**config.mk**
```make
export PLATFORM = asap7
export DESIGN_NAME = mult_share_arbiter
export DESIGN_NICKNAME = d
export VERILOG_FILES = /design/src/rtl/mult_arb_pkg.sv /design/src/rtl/rr_pick.sv /design/src/rtl/mult_share_arbiter.sv
export SDC_FILE = /design/constraint.sdc
export NUM_CORES = 1
export LEC_CHECK = 0
export BUFFER_PORTS_ARGS = -buffer_cell BUFx2_ASAP7_75t_R
export CORE_MARGIN = 1
export CORE_UTILIZATION = 47
export CORNER = BC
export DETAILED_ROUTE_END_ITERATION = 16
export PLACE_DENSITY_LB_ADDON = 0.1
export SLEW_MARGIN = 20
export SYNTH_ARGS = -nofsm -noshare
export SYNTH_HDL_FRONTEND = slang
export SYNTH_SLANG_ARGS = --single-unit
export TNS_END_PERCENT = 30
```
**constraint.sdc**
```tcl
# times in ps, capacitances in fF
create_clock -name i_clk -period 210 [get_ports i_clk]
set_input_delay 10.5 -clock i_clk [delete_from_list [all_inputs] [get_ports i_clk]]
set_output_delay 10.5 -clock i_clk [all_outputs]
set_load 1 [all_outputs]
```
**src/rtl/mult_arb_pkg.sv**
```systemverilog
// Shared types and defaults for the shared-multiplier arbiter.
// Holds the FSM state encoding and the helper used to size requester ids.
package mult_arb_pkg;

   typedef enum logic [3:0] {
      IDLE   = 4'd0,
      LOAD_A = 4'd1,
      LOAD_B = 4'd2,
      WAIT   = 4'd3,
      RESP   = 4'd4
   } state_t;

   localparam int DEF_N       = 4;
   localparam int DEF_W       = 8;
   localparam int DEF_TIMEOUT = 64;

   function automatic int id_width(input int n);
      return (n <= 2) ? 1 : $clog2(n);
   endfunction

endpackage

```
**src/rtl/rr_pick.sv**
```systemverilog
// Combinational round-robin picker: first set request at or after ptr, wrapping.
// Rotates the request vector by ptr, priority-encodes, then adds ptr back mod N.
module rr_pick
   import mult_arb_pkg::*;
#(
   parameter  int N  = DEF_N,
   localparam int IW = id_width(N)
) (
   input  logic [N-1:0]  req,
   input  logic [IW-1:0] ptr,
   output logic          any,
   output logic [IW-1:0] winner
);

   localparam int DW = $clog2(2 * N);

   logic [2*N-1:0] req_dbl;
   logic [N-1:0]   rot;
   logic [IW-1:0]  idx;
   logic [IW:0]    sum_raw;

   assign req_dbl = {req, req};

   genvar gi;
   generate
      for (gi = 0; gi < N; gi++) begin : g_rot
         assign rot[gi] = req_dbl[DW'(ptr) + DW'(gi)];
      end
   endgenerate

   // Lowest set bit of the rotated vector is the nearest requester after ptr.
   always_comb begin
      idx = '0;
      for (int i = N - 1; i >= 0; i--) begin
         if (rot[i]) idx = IW'(i);
      end
   end

   assign sum_raw = {1'b0, idx} + {1'b0, ptr};
   assign winner  = (sum_raw >= (IW+1)'(N)) ? IW'(sum_raw - (IW+1)'(N)) : sum_raw[IW-1:0];
   assign any     = |req;

endmodule

```
**src/rtl/mult_share_arbiter.sv**
```systemverilog
// Shares one sequential shift-and-add multiplier among N requesters.
// Round-robin grant, A/B operand sequencing, done/timeout wait, tagged response.
module mult_share_arbiter
   import mult_arb_pkg::*;
#(
   parameter int N       = DEF_N,
   parameter int W       = DEF_W,
   parameter int TIMEOUT = DEF_TIMEOUT
) (
   input  logic                    i_clk,
   input  logic                    i_rst,
   input  logic [N-1:0]            req,
   input  logic [N*W-1:0]          opa,
   input  logic [N*W-1:0]          opb,
   output logic                    rsp_valid,
   output logic [id_width(N)-1:0]  rsp_id,
   output logic [2*W-1:0]          rsp_product,
   output logic                    rsp_err,
   output logic                    busy,
   output logic                    mul_start,
   output logic [W-1:0]            mul_data,
   input  logic                    mul_done,
   input  logic [W-1:0]            mul_acc,
   input  logic [W-1:0]            mul_a
);

   localparam int IW = id_width(N);
   localparam int TW = $clog2(TIMEOUT);

   state_t          state_reg, state_next;
   logic [IW-1:0]   ptr_reg, ptr_next;
   logic [IW-1:0]   id_reg, id_next;
   logic [W-1:0]    b_reg, b_next;
   logic [TW-1:0]   timer_reg, timer_next;
   logic            rsp_valid_reg, rsp_valid_next;
   logic [IW-1:0]   rsp_id_reg, rsp_id_next;
   logic [2*W-1:0]  rsp_product_reg, rsp_product_next;
   logic            rsp_err_reg, rsp_err_next;
   logic            busy_reg, busy_next;
   logic            mul_start_reg, mul_start_next;
   logic [W-1:0]    mul_data_reg, mul_data_next;

   logic            pick_any;
   logic [IW-1:0]   pick_id;

   rr_pick #(.N(N)) u_pick (
      .req    (req),
      .ptr    (ptr_reg),
      .any    (pick_any),
      .winner (pick_id)
   );

   always_ff @(posedge i_clk or posedge i_rst) begin
      if (i_rst) begin
         state_reg       <= IDLE;
         ptr_reg         <= '0;
         id_reg          <= '0;
         b_reg           <= '0;
         timer_reg       <= '0;
         rsp_valid_reg   <= 1'b0;
         rsp_id_reg      <= '0;
         rsp_product_reg <= '0;
         rsp_err_reg     <= 1'b0;
         busy_reg        <= 1'b0;
         mul_start_reg   <= 1'b0;
         mul_data_reg    <= '0;
      end else begin
         state_reg       <= state_next;
         ptr_reg         <= ptr_next;
         id_reg          <= id_next;
         b_reg           <= b_next;
         timer_reg       <= timer_next;
         rsp_valid_reg   <= rsp_valid_next;
         rsp_id_reg      <= rsp_id_next;
         rsp_product_reg <= rsp_product_next;
         rsp_err_reg     <= rsp_err_next;
         busy_reg        <= busy_next;
         mul_start_reg   <= mul_start_next;
         mul_data_reg    <= mul_data_next;
      end
   end

   // Outputs are registered, so each *_next is the value seen during state_next.
   always_comb begin
      state_next       = state_reg;
      ptr_next         = ptr_reg;
      id_next          = id_reg;
      b_next           = b_reg;
      timer_next       = timer_reg;
      rsp_valid_next   = 1'b0;
      rsp_id_next      = rsp_id_reg;
      rsp_product_next = rsp_product_reg;
      rsp_err_next     = rsp_err_reg;
      mul_start_next   = 1'b0;
      mul_data_next    = mul_data_reg;

      case (state_reg)
         IDLE: begin
            if (pick_any) begin
               id_next        = pick_id;
               b_next         = opb[int'(pick_id) * W +: W];
               mul_data_next  = opa[int'(pick_id) * W +: W];
               mul_start_next = 1'b1;
               state_next     = LOAD_A;
            end
         end
         LOAD_A: begin
            mul_data_next = b_reg;
            timer_next    = '0;
            state_next    = LOAD_B;
         end
         LOAD_B: begin
            state_next = WAIT;
         end
         WAIT: begin
            timer_next = timer_reg + 1'b1;
            // A done arriving on the last allowed cycle still counts as success.
            if (mul_done) begin
               rsp_valid_next   = 1'b1;
               rsp_id_next      = id_reg;
               rsp_product_next = {mul_acc, mul_a};
               rsp_err_next     = 1'b0;
               state_next       = RESP;
            end else if (timer_reg == TW'(TIMEOUT - 1)) begin
               rsp_valid_next   = 1'b1;
               rsp_id_next      = id_reg;
               rsp_product_next = '0;
               rsp_err_next     = 1'b1;
               state_next       = RESP;
            end
         end
         RESP: begin
            ptr_next   = (id_reg == IW'(N - 1)) ? '0 : id_reg + 1'b1;
            state_next = IDLE;
         end
         default: state_next = IDLE;
      endcase

      busy_next = (state_next != IDLE);
   end

   assign rsp_valid   = rsp_valid_reg;
   assign rsp_id      = rsp_id_reg;
   assign rsp_product = rsp_product_reg;
   assign rsp_err     = rsp_err_reg;
   assign busy        = busy_reg;
   assign mul_start   = mul_start_reg;
   assign mul_data    = mul_data_reg;

endmodule

```
**Yosys cells after proc, flatten, opt, wreduce, memory -nomap -nowiden**

Cells that the tools add are included.
Widths: inputs -> output; s select.

- Flip-flop bits (word level): 52
- Input port bits: 87
- Output and inout bits: 30
- Logic and storage cells: 74

- Add/sub/neg operators: 7
- Magnitude comparators: 5
- Equality and inequality tests: 7
- Shift operators: 2
- Muxes and demuxes: 32
- Reduce and logical (&&, ||, !) cells: 9

Operators with widths:

| cell | count |
|---|---|
| $shiftx 32x6->8 | 2 |
| $mux 16 | 2 |
| $mux 2 | 8 |
| $pmux 4 s4 | 1 |
| $pmux 8 s2 | 1 |
| $lt 3x4->1 const B | 3 |
| $mux 4 | 3 |
| $pmux 6 s2 | 1 |
| $mux 1 | 11 |
| $bmux 1 s3 | 3 |
| $eq 4x2->1 const B | 2 |
| $mux 8 | 1 |
| $add 2x2->3 const B | 2 |
| $add 6x1->6 const B | 1 |
| $eq 6x6->1 const B | 1 |
| $reduce_and 2->1 | 3 |
| $reduce_bool 2->1 | 3 |
| $eq 4x1->1 const B | 1 |
| $eq 4x3->1 const B | 1 |
| $logic_not 4->1 | 1 |
| $lt 2x4->1 const B | 1 |
| $reduce_bool 4->1 | 1 |
| $reduce_or 4->1 | 1 |
| $add 2x1->3 const B | 1 |
| other kinds (7) | 7 |

**Longest topological paths before layout**

Gate-level depths: netlist of the first run.

- Depth in word-level cells: 13
- Depth in mapped cells: 8
- Gate-level depth less buffers: 6

**Modules after synthesis**

A second synthesis of the first run with hierarchy kept.

- Cell total of the unflattened synthesis: 334
- Area, all modules: 43.784 µm²

Modules (own cells, without submodules):

| module | times used | cells an instance | area each (µm²) | seq. area each (µm²) |
|---|---|---|---|---|
| mult_share_arbiter | 1 | 316 | 41.961 | 18.954 |
| rr_pick | 1 | 18 | 1.822 | 0.000 |

**Least setup slack after synthesis of the first run**

Ideal clock, no wire load.

- Path type: flip-flop to flip-flop
- Start: register ptr_reg[0]
- End: register b_reg[0]
- Library setup time: 15.3 ps
- Data arrival time: 189.4 ps
- Required time: 194.7 ps
- Slack: 5.3 ps
- Cell stages (with the launch flop): 8
- Buffers on the path: 2
- Period minus slack after synthesis: 204.7 ps
- Cells stage by stage: DFFASRHQNx1 > AOI22x1 > OA222x2 > BUFx6f > BUFx6f > NAND2x1 > OA211x2 > AOI211x1

- Longest elaborated chain between the ends: 11
- Elaborated cells between the ends (all ways): 20
- Classes of those cells: add/sub (5); order compare (1); shift (1); mux (13)

RTL lines:

| item | line | source |
|---|---|---|
| start: declaration | mult_share_arbiter.sv:31 | `logic [IW-1:0] ptr_reg, ptr_next;` |
| start signal: assignment | mult_share_arbiter.sv:69 | `ptr_reg <= ptr_next;` |
| $add 2x2->3 | rr_pick.sv:27 | `assign rot[gi] = req_dbl[DW'(ptr) + DW'(gi)];` |
| $bmux 1 s3 | rr_pick.sv:27 |  |
| $mux 1 (implied by the code) | rr_pick.sv:27 |  |
| $mux 2 (4 in a row) | rr_pick.sv:35 | `if (rot[i]) idx = IW'(i);` |
| $add 2x2->3 * | rr_pick.sv:39 | `assign sum_raw = {1'b0, idx} + {1'b0, ptr};` |
| $ge 3x3->1 or $sub 2x1->2 (tied branches) | rr_pick.sv:40 | `assign winner = (sum_raw >= (IW+1)'(N)) ? IW'(sum_raw - (IW+1)'(N)) : sum_raw[IW-1:0];` |
| $mux 2 * | rr_pick.sv:40 |  |
| $shiftx 32x6->8 * | mult_share_arbiter.sv:101 | `b_next = opb[int'(pick_id) * W +: W];` |
| end signal: assignment | mult_share_arbiter.sv:71 | `b_reg <= b_next;` |
| end: declaration | mult_share_arbiter.sv:33 | `logic [W-1:0] b_reg, b_next;` |

Mark *: on every way between the ends. The rest lies on a longest branch, timed or not. The select of a mux whose other input is x is not followed.
A chain may end at the register's enable or synchronous reset.

**Worst setup path after layout of the first run**

- Start: register ptr_reg[1]
- End: register b_reg[7]

Same word-level chain as after synthesis.

==> results.ini, run 1 <==
[power]
power_density_nw_per_um2=32130
leakagePower_uw=0.03202
ir_drop_mv=8.975

[worst_hold_path]
worstHoldPathCells=5
min_path_type=in -> reg

[timing]
rsz0062_at_grt=yes
tightest_slew_ps=133.4
finalSetupViolations=4
timing.final.crit_share_pct=101.4
slew_headroom_pct=58.32
final.setup_skew_ps=4.679
drv_slew=0
finalCriticalPeriod_ps=212.9
hold_viol_final=0
fin_ws_ps=-2.892
max_freq_ghz=4.697
holdWs_ps=2.062

[logic_synthesis]
ys.flop_type=DFFASRHQNx1
post-synth-top-area-cell=DFFASRHQNx1
yosys.area.top_type_share_pct=43.03
synth.top_cells.by_count=INVx1, DFFASRHQNx1, NAND2x1
ys_types=27
syn_area_per_cell_um2=0.1381
synthCells=319
synth-seq-area-share_pct=43.03
async_flop_share_pct=100.0
yosysMostFrequentCell=INVx1
ys_ff_latch=50
yosys-top-cells-area=DFFASRHQNx1, AO32x1, NAND2x1
ys.warnings.count=1
syn_area_um2=44.05

[clock_network]
cts_buffer_depth=2
cts_root_buffer=BUFx2
tritoncts=built
clkTransAtPathRegs_ps=36
cts.sinks=50
tritoncts.num_buffers=5
htreeDepth=2
clk_latency_ps=43

[place]
dpl_cell_area_um2=56.50
dp_hpwl_um=830.1
place.gp.congestion=0.5459
portBuffers=116

[drt]
wl_um=1192
antenna_left=0
drc=0
drt_iter0_drc=76
routedWlPerCell_um=1.784
viasPerCell=6.329
drt_pass1_iterations=4
vias=4228

[floorplanning]
dieArea_um2=136.4
initial_core_util_pct=48.49
num_rows=35
pin_count=117
core_um2=90.83
die_x_um=11.68
die_y_um=11.68

[global_routing]
grt_pass1_vias=4158
grt_usage_pct=10.47
grt_overflow=0
grt_pass1_wl_um=1863
grt_max_degree=51

[final_layout]
fin_nets=684
final_cell_area_um2=65.48
area_delta_synth_final_pct=48.66
n_antenna_cell=0
drive_above_1_share_pct=50.33
largest_register_ffs=16

[setup_path]
reg2reg_depth=7
critPathArrivalTime_ps=243
critPathLaunchType=register
crit_path_max_fanout=19
worstSetupPathType=reg -> reg
crit_required_ps=240
worst_setup_path_end_kind=register

[outcome]
violations=setup timing
status=finished, violations left

[flow_run]
cap_violations=0

## worst max-delay path, cell delays in order (launching register included)
cell         delay [ps]
DFFASRHQNx1          48
BUFx3                18
NAND2x2               7
AO22x2               22
AO222x2              42
BUFx12f              21
OA211x2              25
AOI211x1             11
## per-stage QoR
step / power (µW) / setup slack (ps) / TNS, ps / instances / utilization [%]
2_1_floorplan: 1592 / 5.311 / 0 / 368 / -
3_3_place_gp: 1830 / 3.258 / 0 / 554 / 62.20
3_5_place_dp: 1846 / -0.6312 / -0.7485 / 554 / 62.20
4_1_cts: 2056 / -1.399 / -2.783 / 654 / 70.37
5_1_grt: 2185 / -5.987 / -29.34 / 668 / 72.09
6_report: 2104 / -2.892 / -8.530 / 668 / 72.09
## cell families (layout without fill, tap and decap cells)
logic type      Yosys count  count (layout)  synth area share [%]
other cells               1              50               0.09930
flops                    50              50                 43.03
compound gates          119             119                 32.57
xor+xnor                  1               1                0.3641
simple gates             64              64                 12.81
buf+inv                  84             314                 11.12
## area by class of cell
| class | count | area (µm²) |
|---|---|---|
| clock buffer | 5 | 0.3645 |
| clock inverter | 3 | 0.2770 |
| fill | 493 | 25.35 |
| inverter | 64 | 2.858 |
| multi-input combinational | 184 | 20.46 |
| sequential | 50 | 18.95 |
| tap | 70 | 2.041 |
| tie | 50 | 2.187 |
| timing repair buffer | 242 | 18.34 |
## power by group
group	total (µW)	internal, µW	switching, µW	leakage [µW]
clock network	170	44.8	126	0.000429
registers	706	602	104	0.00589
logic	1230	595	632	0.0257
total	2100	1240	862	0.0320
## path summary, 6_finish.rpt
kind	startpoint	endpoint	slack [ps]
setup / recovery	ptr_reg[1]	b_reg[7]	-3
hold / removal	opb[25]	b_reg[1]	2
setup reg to reg	ptr_reg[1]	b_reg[7]	-3
hold reg to reg	rsp_err	rsp_err	41
max in group asynchronous	i_rst	mul_data[2]	167
min in group asynchronous	i_rst	rsp_product[2]	2
## timing repair
item / CTS / global route
hold buffers: 91 / 12
cloned: 0 / 1
setup buffers: 1 / 1
pin swaps: 0 / 3
gates resized for setup: 1 / 14
setup endpoints to repair: 14 / 18
hold endpoints to repair: 56 / 12
## per-layer routing
metal | up-vias | track usage (%) | routed length [µm] | share of wire, %
M7 | - | 0 | 0 | 0
M6 | 0 | 0 | 0 | 0
M5 | 0 | 4.591 | 81 | 6.8
M4 | 86 | 2.335 | 118 | 9.9
M3 | 291 | 21.71 | 597 | 50
M2 | 2220 | 22.56 | 395 | 33
M1 | 1631 | - | - | -
## layout by cell type, fill, tap and decap left out, types with 2 or more instances in the layout
cell type,Yosys,layout
DFFASRHQNx1,50,50
AO21x1,11,11
AOI211x1,8,8
AO22x2,0,2
INVx3,1,2
AND3x1,5,5
AO32x1,33,32
AO22x1,5,3
AND2x2,6,5
AOI21x1,11,11
BUFx6f,8,3
NAND2x1,36,35
OA211x2,16,16
OA21x2,17,17
INVx5,0,2
NOR2x1,3,2
TIEHIx1,1,50
BUFx2,11,225
AOI22x1,13,13
OR4x1,3,3
BUFx3,1,17
INVx2,1,2
OR3x1,10,10
INVx1,62,61
OAI21x1,3,3
Power figures use the tool's default switching activity.
==> run 2: changes to the inputs <==
- CORE_UTILIZATION: 47 -> 50
- clock period: 210 -> 200 ps (I/O delays scaled with it)
==> run 2 against run 1 <==
The flow still finishes with violations (setup timing). Combinational power increased by 12%. Count of clock-buffer cells in the layout unchanged. Cell count increased by 1.3%. First-iteration DRC count increased by 51%. Utilization increased by 5.6 points. Fmax increased by 2.1%. Global-route usage increased by 1.3 points.
==> results.ini, run 2 (synthesis gave the netlist of run 1 again) <==
[drt]
vias=4426  ; was 4228
routedWlPerCell_um=1.815  ; was 1.784 µm
drc=0  ; unchanged
wl_m4_um=159  ; was 118 µm
dr_wl_m3_um=577  ; was 597 µm
drt_pass1_iterations=4  ; unchanged
wirelength_m2_um=401  ; was 395 µm
wl_um=1229  ; was 1192 µm
viasPerCell=6.538  ; was 6.329
highest_layer=M5  ; unchanged
antenna_left=0  ; unchanged
drt_iter0_drc=115  ; was 76

[power]
power_uw=2301  ; was 2104 µW
p_clk_share_pct=8.1  ; about the same
internal_power_uw=1369  ; was 1242 µW
ir_drop_mv=9.455  ; was 8.975 mV
swShare_pct=40.51  ; was 40.99%
leakagePower_uw=0.03294  ; was 0.03202 µW
p_sw_uw=932.2  ; was 862.4 µW
power_density_nw_per_um2=34540  ; was 32130 nW/µm²
p_seq_share_pct=31.8  ; was 33.6%
combPwrFrac_pct=60.1  ; was 58.3%

[global_routing]
grt_pass1_wl_um=1922  ; was 1863 µm
grt_usage_pct=11.76  ; was 10.47%
grt_pass1_vias=4228  ; was 4158
grt_max_degree=22  ; was 51
grt_overflow=0  ; unchanged

[final_layout]
final_cells=677  ; was 668
n_antenna_cell=0  ; unchanged
area_delta_synth_final_pct=51.24  ; was 48.66%
layout_common_cells=BUFx2, INVx1, DFFASRHQNx1, TIEHIx1, NAND2x1  ; unchanged
drive_above_1_share_pct=50.90  ; was 50.33%
final_cell_area_um2=66.62  ; was 65.48 µm²
largest_register_ffs=16  ; unchanged
layout_commonest_cell=BUFx2  ; unchanged
fin_nets=695  ; was 684

[place]
dp_hpwl_um=815.7  ; was 830.1 µm
portBuffers=116  ; unchanged
place.gp.congestion=0.5603  ; was 0.5459
dpl_cell_area_um2=57.53  ; was 56.50 µm²
dp_cells=561  ; was 554

[setup_path]
worst_setup_path_end_kind=register  ; unchanged
crit_required_ps=232  ; was 240 ps
crit_path_max_fanout=10  ; was 19
critical-path-max-stage-delay_ps=58  ; was 48 ps
critPathLaunchType=register  ; unchanged
cp_top_family=compound AO/OA/AOI/OAI gates  ; unchanged
cp_slowest_cell=DFFASRHQNx1  ; unchanged
path_buf_inv=3  ; was 2
path_cells=INVx2, BUFx3, AOI22x1, OA222x2, BUFx6f, NAND2x1, OA211x2, AOI211x1  ; was BUFx3, NAND2x2, AO22x2, AO222x2, BUFx12f, OA211x2, AOI211x1
worstSetupPathType=reg -> reg  ; unchanged
critPathArrivalTime_ps=240  ; was 243 ps

[timing]
finalSetupViolations=14  ; was 4
slew_headroom_pct=69.28  ; was 58.32%
final.setup_skew_ps=5.832  ; was 4.679 ps
timing.final.crit_share_pct=104.2  ; was 101.4%
tightest_slew_ps=98.31  ; was 133.4 ps
rsz0062_at_grt=yes  ; unchanged
hold_viol_final=0  ; unchanged
fin_ws_ps=-8.481  ; was -2.892 ps
finalCriticalPeriod_ps=208.5  ; was 212.9 ps
max_freq_ghz=4.797  ; was 4.697 GHz
drv_slew=0  ; unchanged

[clock_network]
cts_root_buffer=BUFx2  ; unchanged
tritoncts.num_buffers=5  ; unchanged
clk_latency_ps=45  ; was 43 ps
tritoncts=built  ; unchanged
clkTransAtPathRegs_ps=37  ; was 36 ps
htreeDepth=2  ; unchanged
cts_buffer_depth=2  ; unchanged
cts.sinks=50  ; unchanged

[worst_hold_path]
min_path_type=in -> reg  ; unchanged

[floorplanning]
core_um2=85.76  ; was 90.83 µm²
pin_count=117  ; unchanged
die_x_um=11.39  ; was 11.68 µm
dieArea_um2=129.6  ; was 136.4 µm²
initial_core_util_pct=51.36  ; was 48.49%
num_rows=34  ; was 35
die_y_um=11.39  ; was 11.68 µm

[outcome]
status=finished, violations left  ; unchanged
violations=setup timing  ; unchanged

[flow_run]
cap_violations=0  ; unchanged

run 2: cell count changes in the layout (fill, tap and decap cells not counted), sizes merged:
| cell | before | now |
|---|---|---|
| BUF | 247 | 258 |
| CKINVDC | 0 | 1 |
| INV | 67 | 66 |
run 2: power by group through the flow:
| stage | Sequential (µW) | Clock, µW | Combinational [µW] |
|---|---|---|---|
| final | 731 | 186 | 1380 |
| after global routing | 740 | 199 | 1450 |
| after CTS | 728 | 187 | 1360 |
| after detailed placement | 740 | 0 | 1240 |
| after global placement | 738 | 0 | 1230 |
| after floorplan | 741 | 0 | 942 |
run 2: worst min-delay path: stages:
cell and delay (ps):
BUFx2 11, BUFx2 12, INVx1 5, OA211x2 18, AOI211x1 6
run 2: layout make-up:
type	instances	area, µm²
clock buffers	5	0.3645
clock inverters	3	0.5103
fillers	420	19.14
inverters	64	2.858
multi-input cells	184	20.30
flip-flops and latches	50	18.95
well taps	68	1.983
tie cells	50	2.187
repair buffers	253	19.46
run 2: final timing paths:
check,from,end,slack [ps],cells after the start
worst max-delay path,ptr_reg[1],b_reg[1],-8,8
min in group asynchronous,i_rst,rsp_product[2],3,4
worst min-delay path,opb[15],b_reg[7],2,5
worst min register to register,rsp_err,rsp_err,42,1
max in group asynchronous,i_rst,mul_data[5],126,5
worst max register to register,ptr_reg[1],b_reg[1],-8,8
run 2: repair_timing:
item / 4_1_cts / 5_1_grt
resized for setup: 2 / 5
endpoints found under the hold margin: 46 / 1
endpoints found under the setup margin: 15 / 24
setup buffers: 0 / 0
pin swaps: 1 / 4
hold buffers: 107 / 1
run 2: per-stage QoR:
step                      worst slack [ps]  utilization [%]  setup TNS, ps  hold WS, ps
after floorplan                     -2.333                -         -13.19        15.36
after global placement               2.433            67.09              0        26.94
after detailed placement          -0.09950            67.09       -0.09950        27.29
after CTS                           -6.711            77.34         -42.95       0.6434
after global routing                -14.22            77.68         -143.7       0.1006
final                               -8.481            77.68         -59.32        1.798
run 2: metal layers:
layer / global-route usage (%) / vias to the layer above
M1: - / 1653
M4: 2.715 / 82
M5: 5.298 / 0
M2: 26.45 / 2301
M7: 0 / -
M3: 23.32 / 390
M6: 0 / 0
==> run 3: changes to the inputs <==
- BUFFER_PORTS_ARGS: -buffer_cell BUFx2_ASAP7_75t_R -> unset
- DONT_BUFFER_PORTS: unset -> 1
==> run 3 against run 2 <==
The flow still finishes with violations (setup timing). Non-clock buffer count is 33 lower. Register-to-register slack better by 2 ps. Global-route usage is 0.82 points lower. Die area stayed put. Combinational power is 8% lower. Clock skew is 0.98 ps lower. Clock power is 5% higher. Count of clock-buffer cells in the layout is 1 higher. Flip-flop and latch count stayed put. Sequential share of layout area is 1.1 points higher. Setup slack better by 1.9 ps. Critical endpoint unchanged. Largest power group unchanged.
==> results.ini, run 3 (synthesis gave the netlist of run 1 again) <==
[outcome]
status=finished, violations left  ; unchanged
violations=setup timing  ; unchanged

[final_layout]
fin_nets=662  ; was 695
n_antenna_cell=0  ; unchanged
layout_commonest_cell=BUFx2  ; unchanged
largest_register_ffs=16  ; unchanged
drive_above_1_share_pct=48.26  ; was 50.90%
layout_common_cells=BUFx2, INVx1, DFFASRHQNx1, TIEHIx1, NAND2x1  ; unchanged
area_delta_synth_final_pct=45.81  ; was 51.24%
fin_util_pct=74.89  ; was 77.68%

[timing]
finalCriticalPeriod_ps=206.6  ; was 208.5 ps
max_freq_ghz=4.840  ; was 4.797 GHz
timing.final.crit_share_pct=103.3  ; was 104.2%
drv_slew=0  ; unchanged
final.setup_skew_ps=4.848  ; was 5.832 ps
hold_viol_final=0  ; unchanged
tightest_slew_ps=59.63  ; was 98.31 ps
fin_ws_ps=-6.621  ; was -8.481 ps
rsz0062_at_grt=yes  ; unchanged
finalSetupViolations=16  ; was 14
slew_headroom_pct=81.37  ; was 69.28%

[power]
leakagePower_uw=0.03158  ; was 0.03294 µW
ir_drop_mv=10.94  ; was 9.455 mV
power_density_nw_per_um2=34180  ; was 34540 nW/µm²
power_uw=2195  ; was 2301 µW

[floorplanning]
die_y_um=11.39  ; unchanged
core_um2=85.76  ; unchanged
pin_count=117  ; unchanged
num_rows=34  ; unchanged
dieArea_um2=129.6  ; unchanged
die_x_um=11.39  ; unchanged
initial_core_util_pct=51.36  ; unchanged

[clock_network]
tritoncts=built  ; unchanged
tritoncts.num_buffers=5  ; unchanged
htreeDepth=2  ; unchanged
cts_root_buffer=BUFx2  ; unchanged
cts_buffer_depth=2  ; unchanged
clk_latency_ps=43  ; was 45 ps
cts.sinks=50  ; unchanged
clkTransAtPathRegs_ps=35  ; was 37 ps

[drt]
drt_iter0_drc=115  ; unchanged
wl_m4_um=189  ; was 159 µm
routedWlPerCell_um=2.092  ; was 1.815 µm
wl_um=1347  ; was 1229 µm
wirelength_m2_um=400  ; was 401 µm
dr_wl_m3_um=661  ; was 577 µm
antenna_left=0  ; unchanged
drt_pass1_iterations=4  ; unchanged
viasPerCell=6.762  ; was 6.538
drc=0  ; unchanged
vias=4355  ; was 4426

[setup_path]
r2r-start=ptr_reg[1]  ; unchanged
path_cells=INVx2, BUFx6f, AOI22x1, OA222x2, BUFx6f, NAND2x1, OA211x2, AOI211x1  ; was INVx2, BUFx3, AOI22x1, OA222x2, BUFx6f, NAND2x1, OA211x2, AOI211x1
critPathLaunchType=register  ; unchanged
critPathArrivalTime_ps=236  ; was 240 ps
path_buf_inv=3  ; unchanged
crit_required_ps=230  ; was 232 ps
reg2reg_slack_ps=-7  ; was -8 ps
critical-path-max-stage-delay_ps=55  ; was 58 ps
worst_setup_path_end_kind=register  ; unchanged
cp_top_family=compound AO/OA/AOI/OAI gates  ; unchanged
reg2reg_depth=8  ; unchanged
reg2reg_to=b_reg[1]  ; unchanged
crit_path_max_fanout=10  ; unchanged
worstSetupPathType=reg -> reg  ; unchanged
cp_slowest_cell=DFFASRHQNx1  ; unchanged
path_common_cell=BUFx6f
path_depth=8  ; unchanged

[worst_hold_path]
worstHoldPathCells=2  ; was 5
min_path_type=in -> reg  ; unchanged
hold_path.startpoint=req[1]  ; was opb[15]
hold_end=busy  ; was b_reg[7]

[place]
portBuffers=0  ; was 116
place.gp.congestion=0.5471  ; was 0.5603
dp_slack_ps=-4.668  ; was -0.09950 ps
dp_hpwl_um=760.9  ; was 815.7 µm

[global_routing]
grt_max_degree=34  ; was 22
grt_pass1_vias=3773  ; was 4228
grt_overflow=0  ; unchanged
grt_pass1_wl_um=1785  ; was 1922 µm
grt_usage_pct=10.94  ; was 11.76%

[flow_run]
cap_violations=0  ; unchanged

[run 3: worst max-delay path by stage]
| stage | from | end |
|---|---|---|
| CTS | ptr_reg[1] | b_reg[3] |
| global placement | ptr_reg[1] | b_reg[1] |
| finish | ptr_reg[1] | b_reg[1] |
| global route | ptr_reg[1] | b_reg[1] |
| floorplan | ptr_reg[0] | mul_data[0] |
| detailed placement | ptr_reg[1] | b_reg[0] |
[run 3: metal layers]
metal | up-vias | part of all wire [%] | GRT usage, %
M6 | 0 | 0 | 0
M5 | 2 | 7.1 | 4.404
M2 | 2254 | 30 | 23.62
M3 | 410 | 49 | 21.71
M1 | 1587 | - | -
M7 | - | 0 | 0
M4 | 102 | 14 | 4.024
[run 3: report_power, final]
| group | internal (µW) | leakage (µW) | switching (µW) |
|---|---|---|---|
| logic | 586 | 0.0252 | 683 |
| registers | 632 | 0.00589 | 98.2 |
| clock network | 65.4 | 0.000516 | 131 |
[run 3: stage by stage]
| step | TNS (ps) | area [µm²] | std cells | hold WS, ps |
|---|---|---|---|---|
| after floorplan | -13.19 | 46.34 | 368 | 15.36 |
| after global placement | -1.496 | 48.64 | 440 | 6.736 |
| after detailed placement | -29.39 | 48.64 | 440 | 6.697 |
| after CTS | -6.407 | 57.90 | 558 | -21.37 |
| after global routing | -102.2 | 64.22 | 644 | 0.1693 |
| final | -53.92 | 64.22 | 644 | 1.506 |
[run 3: layout make-up]
cell class | instances | area, µm²
Tap cell | 68 | 1.983
Inverter | 64 | 2.858
Fill cell | 394 | 21.53
Multi-Input combinational cell | 184 | 20.40
Sequential cell | 50 | 18.95
Clock buffer | 6 | 0.5395
Tie cell | 50 | 2.187
Clock inverter | 2 | 0.1895
Timing Repair Buffer | 220 | 17.12
[run 3: timing repair]
action                                  in CTS  in global routing
gates resized for setup                     15                  1
hold endpoints to repair                    53                 27
endpoints found under the setup margin      16                 18
setup buffers                                4                  0
cloned                                       5                  0
pin swaps                                    8                  4
hold buffers                               101                 86
